==> config.mk <==
export PLATFORM = asap7
export DESIGN_NAME = add_serial
export DESIGN_NICKNAME = d
export VERILOG_FILES = /design/src/rtl/add_serial.sv
export SDC_FILE = /design/constraint.sdc
export NUM_CORES = 1
export LEC_CHECK = 0
export ABC_AREA = 1
export BUFFER_PORTS_ARGS = -buffer_cell BUFx4_ASAP7_75t_R
export CELL_PAD_IN_SITES_DETAIL_PLACEMENT = 0
export CELL_PAD_IN_SITES_GLOBAL_PLACEMENT = 1
export CORE_MARGIN = 3
export CORE_UTILIZATION = 46
export CORNER = BC
export DETAILED_ROUTE_END_ITERATION = 12
export PLACE_DENSITY = 0.9
export SLEW_MARGIN = 20
export SYNTH_ARGS = -nofsm -noshare
export SYNTH_HDL_FRONTEND = slang
export SYNTH_SLANG_ARGS = --single-unit
==> constraint.sdc <==
# times in ps, capacitances in fF
create_clock -name clk -period 200 [get_ports clk]
set_input_delay 10 -clock clk [delete_from_list [all_inputs] [get_ports clk]]
set_output_delay 10 -clock clk [all_outputs]
set_load 2 [all_outputs]
==> src/rtl/add_serial.sv <==
// Bit-serial WIDTH-bit adder built from a single 1-bit full-adder cell.
// Latency: done pulses WIDTH cycles after the accepting edge; start is only taken in IDLE and is never queued.

// One-bit full-adder cell, purely combinational.
module add (
  input  logic c,
  input  logic a,
  input  logic b,
  output logic c_out,
  output logic sum
);

  assign sum   = a ^ b ^ c;
  assign c_out = (a & b) | (c & (a ^ b));

endmodule

module add_serial #(
  parameter int WIDTH = 8
) (
  input  logic             clk,
  input  logic             rst,
  input  logic             start,
  input  logic [WIDTH-1:0] a_in,
  input  logic [WIDTH-1:0] b_in,
  input  logic             c_in,
  output logic             ready,
  output logic             busy,
  output logic             done,
  output logic [WIDTH-1:0] sum_out,
  output logic             c_out
);

  localparam int CW = $clog2(WIDTH + 1);
  localparam logic [CW-1:0] LAST = CW'(WIDTH - 1);

  typedef enum logic [1:0] {
    IDLE = 2'd0,
    RUN  = 2'd1,
    DONE = 2'd2
  } state_t;

  state_t state, state_nxt;

  logic [WIDTH-1:0] a_sh, b_sh, acc, acc_nxt;
  logic             cy;
  logic [CW-1:0]    cnt;
  logic             cell_sum, cell_cout;

  add u_add (
    .c     (cy),
    .a     (a_sh[0]),
    .b     (b_sh[0]),
    .c_out (cell_cout),
    .sum   (cell_sum)
  );

  // New sum bit enters at the MSB so the LSB-first stream lands in place after WIDTH shifts.
  if (WIDTH == 1) begin : g_acc_w1
    assign acc_nxt = cell_sum;
  end else begin : g_acc_wn
    assign acc_nxt = {cell_sum, acc[WIDTH-1:1]};
  end

  always_ff @(posedge clk) begin
    if (rst) state <= IDLE;
    else     state <= state_nxt;
  end

  always_comb begin
    state_nxt = state;
    case (state)
      IDLE:    if (start) state_nxt = RUN;
      RUN:     if (cnt == LAST) state_nxt = DONE;
      DONE:    state_nxt = IDLE;
      default: state_nxt = IDLE;
    endcase
  end

  always_ff @(posedge clk) begin
    if (rst) begin
      a_sh    <= '0;
      b_sh    <= '0;
      cy      <= 1'b0;
      acc     <= '0;
      cnt     <= '0;
      sum_out <= '0;
      c_out   <= 1'b0;
    end else begin
      case (state)
        IDLE: begin
          if (start) begin
            a_sh <= a_in;
            b_sh <= b_in;
            cy   <= c_in;
            acc  <= '0;
            cnt  <= '0;
          end
        end
        RUN: begin
          acc  <= acc_nxt;
          cy   <= cell_cout;
          a_sh <= a_sh >> 1;
          b_sh <= b_sh >> 1;
          cnt  <= cnt + CW'(1);
          // Result registers move only on the final bit, so they hold across the next operation.
          if (cnt == LAST) begin
            sum_out <= acc_nxt;
            c_out   <= cell_cout;
          end
        end
        default: ;
      endcase
    end
  end

  assign ready = (state == IDLE);
  assign busy  = (state == RUN);
  assign done  = (state == DONE);

endmodule

==> asap7_excerpts/config.mk <==
# Excerpt of asap7/config.mk
# The design's config.mk overrides what is set with ?=.
export DONT_USE_CELLS          = *x1p*_ASAP7* *xp*_ASAP7*
export DONT_USE_CELLS          += SDF* ICG*
export IO_PLACER_H             ?= M4
export IO_PLACER_V             ?= M5
export PLACE_DENSITY ?= 0.60
export MIN_ROUTING_LAYER       ?= M2
export MIN_CLK_ROUTING_LAYER   ?= M4
export MAX_ROUTING_LAYER       ?= M7
==> asap7_excerpts/tech.lef <==
# Excerpt of asap7/lef/asap7_tech_1x_201209.lef
LAYER M2
  TYPE ROUTING ;
  DIRECTION HORIZONTAL ;
  WIDTH 0.018 ;
  PITCH 0.045 0.036 ;
END M2
LAYER M3
  TYPE ROUTING ;
  DIRECTION VERTICAL ;
  PITCH 0.036 ;
  WIDTH 0.018 ;
END M3
LAYER M4
  TYPE ROUTING ;
  DIRECTION HORIZONTAL ;
  PITCH 0.048 ;
  WIDTH 0.024 ;
END M4
LAYER M5
  TYPE ROUTING ;
  DIRECTION VERTICAL ;
  PITCH 0.048 ;
  WIDTH 0.024 ;
END M5
LAYER M6
  TYPE ROUTING ;
  DIRECTION HORIZONTAL ;
  PITCH 0.064 ;
  WIDTH 0.032 ;
END M6
LAYER M7
  TYPE ROUTING ;
  DIRECTION VERTICAL ;
  PITCH 0.064 ;
  WIDTH 0.032 ;
  TYPE ROUTING ;
  DIRECTION VERTICAL ;
END M7
# Excerpt of asap7/lef/asap7sc7p5t_28_R_1x_220121a.lef
SITE asap7sc7p5t
  CLASS CORE ;
  SIZE 0.054 BY 0.270 ;
END asap7sc7p5t
==> asap7_excerpts/setRC.tcl <==
# Excerpt of asap7/setRC.tcl
# Resistance in kohm and capacitance in fF, per um of wire. Final timing uses extracted values instead.
set_layer_rc -layer M2 -resistance 4.62311E-02 -capacitance 1.84542E-01
set_layer_rc -layer M3 -resistance 3.63251E-02 -capacitance 1.53955E-01
set_layer_rc -layer M4 -resistance 2.03083E-02 -capacitance 1.89434E-01
set_layer_rc -layer M5 -resistance 1.93005E-02 -capacitance 1.71593E-01
set_layer_rc -layer M6 -resistance 1.18619E-02 -capacitance 1.76146E-01
set_layer_rc -layer M7 -resistance 1.25311E-02 -capacitance 1.47030E-01
set_wire_rc -signal -resistance 3.23151E-02 -capacitance 1.73323E-01
set_wire_rc -clock -resistance 5.13971E-02 -capacitance 1.44549E-01
==> asap7_excerpts/cells.lib <==
/* Excerpt of the cell library that the flow read, with its values unchanged. It holds, for a
   selection of cell families, the type with the most instances after synthesis of the first run.
   Some cells of the worst setup path after layout of the first run are included. Delay tables are
   given for some arcs of that path, cut to the rows and columns near its slews and loads. Units and
   nominal conditions, the same in each file, are given once. Other cells, attributes and tables are
   omitted. */
/* asap7/lib/NLDM/asap7sc7p5t_AO_RVT_FF_nldm_211120.lib.gz */
library (asap7sc7p5t_AO_RVT_FF_nldm_211120) {
  delay_model : table_lookup;
  capacitive_load_unit (1,ff);
  leakage_power_unit : "1pW";
  time_unit : "1ps";
  voltage_unit : "1V";
  nom_temperature : 0;
  nom_voltage : 0.77;
  operating_conditions (PVT_0P77V_0C) {
    process : 1;
    temperature : 0;
    voltage : 0.77;
  }
  cell (AOI21x1_ASAP7_75t_R) {
    area : 0.11664;
    leakage_power () {
      value : 80.7926;
    }
    pin (Y) {
      direction : output;
      function : "(!A1 * !B) + (!A2 * !B)";
    }
    pin (A1) {
      direction : input;
      capacitance : 1.23979;
    }
    pin (A2) {
      direction : input;
      capacitance : 1.08977;
    }
    pin (B) {
      direction : input;
      capacitance : 1.24162;
    }
  }
}
/* asap7/lib/NLDM/asap7sc7p5t_INVBUF_RVT_FF_nldm_220122.lib.gz */
library (asap7sc7p5t_INVBUF_RVT_FF_nldm_211120) {
  lu_table_template (delay_template_7x7_x1) {
    variable_1 : input_net_transition;
    variable_2 : total_output_net_capacitance;
  }
  cell (BUFx4_ASAP7_75t_R) {
    area : 0.10206;
    pin (Y) {
      direction : output;
      function : "A";
      timing () {
        related_pin : "A";
        timing_sense : positive_unate;
        timing_type : combinational;
        cell_fall (delay_template_7x7_x1) {
          index_1 ("20, 40");
          index_2 ("2.88, 5.76, 11.52");
          values ( \
            "23.9217, 26.5185, 30.7907", \
            "30.1347, 32.7855, 37.0947" \
          );
        }
      }
    }
    pin (A) {
      direction : input;
      capacitance : 0.581966;
    }
  }
  cell (INVx1_ASAP7_75t_R) {
    area : 0.04374;
    leakage_power () {
      value : 32.6162;
    }
    pin (Y) {
      direction : output;
      function : "!A";
    }
    pin (A) {
      direction : input;
      capacitance : 0.683716;
    }
  }
  cell (INVx3_ASAP7_75t_R) {
    area : 0.0729;
    pin (Y) {
      direction : output;
      function : "!A";
      timing () {
        related_pin : "A";
        timing_sense : negative_unate;
        timing_type : combinational;
        cell_rise (delay_template_7x7_x1) {
          index_1 ("10, 20, 40");
          index_2 ("2.88, 5.76");
          values ( \
            "7.24391, 9.95335", \
            "9.47072, 13.0249", \
            "12.661, 17.4437" \
          );
        }
      }
    }
    pin (A) {
      direction : input;
      capacitance : 1.95945;
    }
  }
}
/* asap7/lib/NLDM/asap7sc7p5t_SIMPLE_RVT_FF_nldm_211120.lib.gz */
library (asap7sc7p5t_SIMPLE_RVT_FF_nldm_250407) {
  lu_table_template (delay_template_7x7) {
    variable_1 : input_net_transition;
    variable_2 : total_output_net_capacitance;
  }
  cell (NOR2x1_ASAP7_75t_R) {
    area : 0.08748;
    cell_leakage_power : 45.8729;
    leakage_power () {
      value : 45.8729;
    }
    pin (Y) {
      direction : output;
      function : "(!A * !B)";
    }
    pin (A) {
      direction : input;
      capacitance : 1.08944;
    }
    pin (B) {
      direction : input;
      capacitance : 1.10419;
    }
  }
  cell (NOR2x2_ASAP7_75t_R) {
    area : 0.1458;
    pin (Y) {
      direction : output;
      function : "(!A * !B)";
      timing () {
        related_pin : "B";
        timing_sense : negative_unate;
        timing_type : combinational;
        cell_fall (delay_template_7x7) {
          index_1 ("10, 20");
          index_2 ("5.76, 11.52");
          values ( \
            "12.7118, 19.545", \
            "15.7468, 22.679" \
          );
        }
      }
    }
    pin (A) {
      direction : input;
      capacitance : 2.10831;
    }
    pin (B) {
      direction : input;
      capacitance : 2.22658;
    }
  }
}
/* asap7/lib/NLDM/asap7sc7p5t_SEQ_RVT_FF_nldm_220123.lib */
library (asap7sc7p5t_SEQ_RVT_FF_nldm_220123) {
  lu_table_template (delay_template_7x7) {
    variable_1 : input_net_transition;
    variable_2 : total_output_net_capacitance;
  }
  cell (DFFHQNx1_ASAP7_75t_R) {
    area : 0.2916;
    leakage_power () {
      value : 150.698;
    }
    pin (QN) {
      direction : output;
      function : "IQN";
    }
    pin (CLK) {
      direction : input;
      capacitance : 0.52201;
    }
    pin (D) {
      direction : input;
      capacitance : 0.62135;
    }
    ff (IQN,IQNN) {
      clocked_on : "CLK";
      next_state : "!D";
    }
  }
  cell (DFFHQNx2_ASAP7_75t_R) {
    area : 0.30618;
    pin (QN) {
      direction : output;
      function : "IQN";
      timing () {
        related_pin : "CLK";
        timing_sense : non_unate;
        timing_type : rising_edge;
        cell_fall (delay_template_7x7) {
          index_1 ("10, 20, 40, 80");
          index_2 ("5.76, 11.52, 23.04");
          values ( \
            "52.0612, 61.8517, 77.669", \
            "54.794, 64.5851, 80.403", \
            "58.7419, 68.5314, 84.3531", \
            "63.9267, 73.7042, 89.5405" \
          );
        }
      }
    }
    pin (CLK) {
      direction : input;
      capacitance : 0.521959;
    }
    pin (D) {
      direction : input;
      capacitance : 0.621553;
    }
    ff (IQN,IQNN) {
      clocked_on : "CLK";
      next_state : "!D";
    }
  }
}
Cells and area after synthesis of the first run, for the excerpt's cell types:

Instances and area
* NOR2x1: number 40, area 3.499 um2
* DFFHQNx1: number 39, area 11.372 um2
* AOI21x1: number 27, area 3.149 um2
* INVx1: number 27, area 1.181 um2
* NOR2x2: number 1, area 0.146 um2
* INVx3: number 1, area 0.073 um2
* types not in the excerpt (19): number 99, area 11.022 um2
* total: number 234, area 30.443 um2

Slew, load and delay along the final worst setup path of the first run:

With extracted wires. A load is pins plus wire; the timer also models wire resistance, so a delay can differ from the table's value at that load.

* path type: register to output
* clock arrival at the launching flip-flop: 37.6 ps

Arcs
* DFFHQNx2: arc CLK -> QN, edges rise -> fall, input wire delay 0.0 ps, input slew 23.9 ps, fanout 6, load 8.42 fF, cell delay 59.8 ps, output arrival 97.5 ps
* INVx3: arc A -> Y, edges fall -> rise, input wire delay 0.4 ps, input slew 36.8 ps, fanout 2, load 2.99 fF, cell delay 12.3 ps, output arrival 110.2 ps
* NOR2x2: arc B -> Y, edges rise -> fall, input wire delay 0.1 ps, input slew 14.7 ps, fanout 6, load 6.57 fF, cell delay 14.9 ps, output arrival 125.2 ps
* BUFx6f: arc A -> Y, edges fall -> fall, input wire delay 0.1 ps, input slew 27.2 ps, fanout 18, load 23.97 fF, cell delay 24.9 ps, output arrival 150.3 ps
* BUFx4: arc A -> Y, edges fall -> fall, input wire delay 4.0 ps, input slew 29.4 ps, fanout 1, load 2.29 fF, cell delay 26.2 ps, output arrival 180.5 ps

* arrival time: 180.9 ps
* data required time: 190.0 ps
* path slack: 9.1 ps

==> results of run 1 <==
==> kinds of logic after synthesis <==
kind of cell | count (synthesis) | synth area share
AO/OA/AOI/OAI | 79 | 0.288
adder cells (fa/ha/maj) | 1 | 0.00670
buffers and inverters | 46 | 0.103
flip-flops | 39 | 0.374
AND/OR/NAND/NOR | 69 | 0.228
==> repair_timing <==
item,4_1_cts,5_1_grt
hold endpoints to repair,16,0
hold buffers,20,0
gates resized for setup,0,2
setup endpoints to repair,0,1
==> final timing paths <==
path	start	slack, ps	to	depth (start not counted)
max	state[1]	9	busy	4
min	start	6	cnt[1]	4
max reg2reg	state[0]	21	b_sh[7]	6
min reg2reg	cnt[2]	41	cnt[2]	1
==> cell usage after synthesis (3+ instances only) <==
master | instances | area share
AND3x1 | 3 | 0.0086
AO21x1 | 16 | 0.046
AOI21x1 | 27 | 0.10
AOI22x1 | 7 | 0.034
BUFx2 | 7 | 0.017
BUFx3 | 4 | 0.011
BUFx6f | 3 | 0.014
DFFHQNx1 | 39 | 0.37
INVx1 | 27 | 0.039
NAND2x1 | 11 | 0.032
NAND3x1 | 11 | 0.058
NOR2x1 | 40 | 0.11
OA21x2 | 16 | 0.054
OAI21x1 | 12 | 0.046
==> sequential cells by signal (all words and copies together), names as in the netlist <==
register / flops
c_out: 1
cnt: 4
state: 2
a_sh: 8
acc: 7
cy: 1
b_sh: 8
sum_out: 8
==> per-stage QoR <==
step	instances	instance area, um^2	setup slack, ps	total power, mW
global placement	314	34.4	28.6	0.444
detailed placement	314	34.4	28.2	0.444
finish	340	36.3	9.12	0.569
CTS	340	36.2	2.10	0.573
global route	340	36.3	1.30	0.589
floorplan	234	30.4	49.0	0.427
==> critical path, delay by kind of cell, from the launching register on <==
kind                   cells  cell delay [ps]
buffers and inverters      3               63
flip-flops                 1               60
AND/OR/NAND/NOR            1               15
==> layer usage <==
layer  vias to the layer above  wire [um]
M7                           -          0
M6                           0          0
M5                           0         33
M4                          23         44
M3                          56        239
M2                        1063        207
M1                         850          -
==> where the power goes <==
part	internal [mW]	total, mW	switching [mW]
Sequential	0.308	0.317	0.00961
Clock	0.0404	0.129	0.0884
Combinational	0.0559	0.123	0.0672
==> area by class of cell <==
| cell class | instances | area, um^2 | area share |
|---|---|---|---|
| multi-input combinational | 149 | 15.9 | 0.439 |
| clock buffer | 6 | 0.437 | 0.0121 |
| timing repair buffer | 58 | 5.35 | 0.148 |
| inverter | 30 | 1.46 | 0.0402 |
| tap | 58 | 1.69 | 0.0466 |
| sequential | 39 | 11.4 | 0.314 |
==> metrics, run 1 <==
status=completed; Layout Area Growth over Synthesis=19.2%; setup skew after layout=3.05 ps; static power due to leakage=21.2 nW; routing usage on M2=0.0681; Setup violations, final=0; RSZ-0062 raised after global routing=no; class of the worst hold path=primary input to register; count of state elements after synthesis=39; slew at the pin closest to its max-slew limit=114 ps; CTS buffer count=5; clock tree from TritonCTS=built; first-pass GRT wire length=880 um; Final Net Count=304; share of layout cells above drive strength 1=0.316; die outline area=200 um^2; IO Count=32; power density cells=15700 mW/mm^2; Clock Path Buffers=2; DRC=0; FFs w/ async S/R, synth=0; final worst path period share=0.954; TritonCTS sink count=39; maximum number of pins on one net before global-route repair=28; total via count in the routed design=1992; warnings from Yosys=1; wire length reported by the detailed router=524 um; drt pass-1 iters=2; number of maximum-capacitance violations=0; final core occ=0.572; most common cell after layout, fill and taps aside=NOR2x1; antenna violation net count after detailed routing=0; Root Driver=BUFx2; crit path max fanout=18; total number of placement rows=29; Sum Neg Setup Slack=0 ps; number of different library cells in the post-synthesis netlist=25; highest-utilization routing layer at the global route stage=M2; maximum VDD drop=3.62 mV; clock period minus worst slack=191 ps; Worst Hold Slack=6.17 ps; all-layer global routing usage=0.0339; type of the worst setup path=register to output pin; GRT M4 Usage=0.0188; CP max stage delay=60 ps; total half-perimeter wirelength after legalization and detailed placement=393 um; Crit. End Element=output pin; gp weighted congestion=0.518; drt wl/cell=1.54 um; post-synth design cell area=30.4 um^2; Crit-path slowest cell=DFFHQNx2; vias per std cell=5.86; H-tree level count=2; leading register cell type out of synthesis=DFFHQNx1; count of final max-slew check failures=0; global routing M3 resource utilization=0.0637; count of filler cells inserted in the layout=354; normalized max-slew margin=0.644; Initial Utilization=0.480; post-synth net total=255; Post-Synthesis Cells=234; endpoints failing hold=0; count of buffers inserted at the top-level ports=31; Floorplan Core Area=63.4 um^2; Critical Path, Cell by Cell=INVx3, NOR2x2, BUFx6f, BUFx4; Congestion Overflow GR=0; clk slew on worst S/H paths=24 ps; setup fix buffers added after clock tree synthesis=0; mean post-synth cell area=0.130 um^2; Clk Latency, worst-skew pair=38 ps; die width=14.1 um; Iteration-0 DRC Markers=55; Max Fclk=5240 MHz; Crit path arrival time=181 ps; sequential-to-total area share from yosys stat=0.374; via count of the first global-routing pass=1969; Die Height=14.1 um; category of the worst setup path launch point=register; leading cell types in the layout, fill and taps excluded=40 x NOR2x1, 37 x DFFHQNx1, 31 x BUFx4, 27 x INVx1, 27 x AOI21x1; Antenna diodes=0; required time of the critical path=190 ps
Note: power is estimated with default switching activity, not from simulation.
==> run 2: changes to the inputs <==
- CTS_BUF_LIST: default -> BUFx16f_ASAP7_75t_R
==> run 2 against run 1 <==
Sequential share of layout area grew 0.16 points. Combinational power shrank 7%. Clock skew shrank 1.3 ps. Critical path type unchanged. Largest cell class unchanged.
==> metrics, run 2 (synthesis gave the netlist of run 1 again) <==
Pint=0.591 mW (was 0.404 mW); portion of total power attributed to sequential cells=0.414 (was 0.558); clock tree from TritonCTS=built (unchanged); maximum number of pins on one net before global-route repair=28 (unchanged); sequential standard cell area=11.4 um^2 (about the same); sum of routed wire segments on M2=198 um (was 207 um); crit path max fanout=18 (unchanged); Crit. End Element=output pin (unchanged); share of layout cells above drive strength 1=0.252 (was 0.316); normalized max-slew margin=0.637 (was 0.644); H-tree level count=2 (unchanged); fraction of power consumed by the clock network=0.439 (was 0.226); slew at the pin closest to its max-slew limit=116 ps (was 114 ps); Clk Latency, worst-skew pair=31 ps (was 38 ps); total number of placement rows=29 (unchanged); Clock Path Buffers=2 (unchanged); all-layer global routing usage=0.0332 (was 0.0339); drt wl/cell=1.61 um (was 1.54 um); die width=14.1 um (unchanged); count of filler cells inserted in the layout=350 (was 354); Sum Neg Setup Slack=0 ps (unchanged); M4 wirelength from detailed routing=49 um (was 44 um); vias per std cell=5.92 (was 5.86); category of the worst setup path launch point=register (unchanged); count of final max-slew check failures=0 (unchanged); Setup violations, final=0 (unchanged); Iteration-0 DRC Markers=65 (was 55); Crit path arrival time=177 ps (was 181 ps); total half-perimeter wirelength after legalization and detailed placement=393 um (unchanged); DP Area=34.4 um^2 (unchanged); Final Net Count=284 (was 304); Root Driver=BUFx16f (was BUFx2); RSZ-0062 raised after global routing=no (unchanged); static power due to leakage=21.5 nW (was 21.2 nW); CTS buffer count=5 (unchanged); combinational share of power=0.147 (was 0.216); IO Count=32 (unchanged); clock period minus worst slack=187 ps (was 191 ps); leading cell types in the layout, fill and taps excluded=40 x NOR2x1, 39 x DFFHQNx1, 31 x BUFx4, 28 x INVx1, 27 x AOI21x1 (was 40 x NOR2x1, 37 x DFFHQNx1, 31 x BUFx4, 27 x INVx1, 27 x AOI21x1); status=completed (unchanged); wire length reported by the detailed router=515 um (was 524 um); die outline area=200 um^2 (unchanged); worst path bufs/invs=3 (unchanged); Max Fclk=5350 MHz (was 5240 MHz); net load switching power=0.188 mW (was 0.165 mW); Initial Utilization=0.480 (unchanged); antenna violation net count after detailed routing=0 (unchanged); required time of the critical path=190 ps (about the same); gp weighted congestion=0.518 (unchanged); final worst path period share=0.934 (was 0.954); CP max stage delay=58 ps (was 60 ps); Critical Path, Cell by Cell=INVx3, NOR2x2, BUFx6f, BUFx4 (unchanged); endpoints failing hold=0 (unchanged); Layout Area Growth over Synthesis=18.2% (was 19.2%); Crit-path slowest cell=DFFHQNx1 (was DFFHQNx2); count of buffers inserted at the top-level ports=31 (unchanged); area used by multi-input combinational logic=15.9 um^2 (unchanged); Sw Share=0.242 (was 0.290); power density cells=21700 mW/mm^2 (was 15700 mW/mm^2); type of the worst setup path=register to output pin (unchanged); setup skew after layout=1.80 ps (was 3.05 ps); Detail Route M3 WL=237 um (was 239 um); DRC=0 (unchanged); Post-CTS Hold Fix Bufs=0 (was 20); Congestion Overflow GR=0 (unchanged); Antenna diodes=0 (unchanged); via count of the first global-routing pass=1857 (was 1969); number of maximum-capacitance violations=0 (unchanged); family of cells with the greatest summed delay on the critical path=buffers and inverters (unchanged); largest registers in the final layout=a_sh (8), b_sh (8), sum_out (8) (unchanged); post-layout instance area=36.0 um^2 (was 36.3 um^2); Die Height=14.1 um (unchanged); first-pass GRT wire length=855 um (was 880 um); setup fix buffers added after clock tree synthesis=0 (unchanged); drt pass-1 iters=2 (unchanged); most common cell after layout, fill and taps aside=NOR2x1 (unchanged); Floorplan Core Area=63.4 um^2 (unchanged); maximum VDD drop=6.34 mV (was 3.62 mV); clk slew on worst S/H paths=8 ps (was 24 ps); class of the worst hold path=primary input to register (unchanged); post-CTS resize count=0 (unchanged); TritonCTS sink count=39 (unchanged); total via count in the routed design=1893 (was 1992)
[run 2: cell types whose count changed in the layout (fill, tap and decap cells not counted), sizes merged]
| cell | previous run | this run |
|---|---|---|
| BUF | 64 | 43 |
| INV | 30 | 31 |
[run 2: routing by layer]
layer	track usage	vias to the layer above
M7	0	-
M6	0	0
M5	0.0153	2
M4	0.0194	25
M3	0.0615	51
M2	0.0667	1005
M1	-	810
[run 2: through the flow]
step,setup slack [ps],hold WS [ps],total power [mW],utilization,cells
detailed placement,28.2,37.1,0.444,0.542,314
CTS,12.7,3.03,0.784,0.568,320
floorplan,49.0,16.6,0.427,-,234
global route,7.64,2.69,0.800,0.568,320
global placement,28.6,36.8,0.444,0.542,314
finish,13.2,3.37,0.780,0.568,320
[run 2: area by class of cell]
type,instances,area share
Clock buffer,5,0.0446
Clock inverter,1,0.00122
Inverter,30,0.0405
Multi-Input combinational cell,149,0.443
Sequential cell,39,0.316
Tap cell,58,0.0470
Timing Repair Buffer,38,0.108
[run 2: power groups by stage]
stage / registers [mW] / logic (mW) / clock network [mW]
after detailed placement: 0.329 / 0.115 / 0
after global routing: 0.323 / 0.121 / 0.356
final: 0.323 / 0.115 / 0.342
after global placement: 0.329 / 0.115 / 0
after floorplan: 0.327 / 0.100 / 0
after CTS: 0.323 / 0.116 / 0.345
[run 2: worst paths after layout]
path,start,endpoint,slack (ps),cells past startpoint
worst min register to register,cnt[2],cnt[2],41,1
worst max register to register,state[1],a_sh[0],28,4
worst min-delay path,a_in[7],a_sh[7],3,3
worst max-delay path,state[1],busy,13,4
[run 2: worst register-to-register path, stage by stage (launching register included)]
cell      delay, ps
DFFHQNx1         58
NAND2x2          60
NOR2x1           29
NOR2x1           12
AOI21x1           7
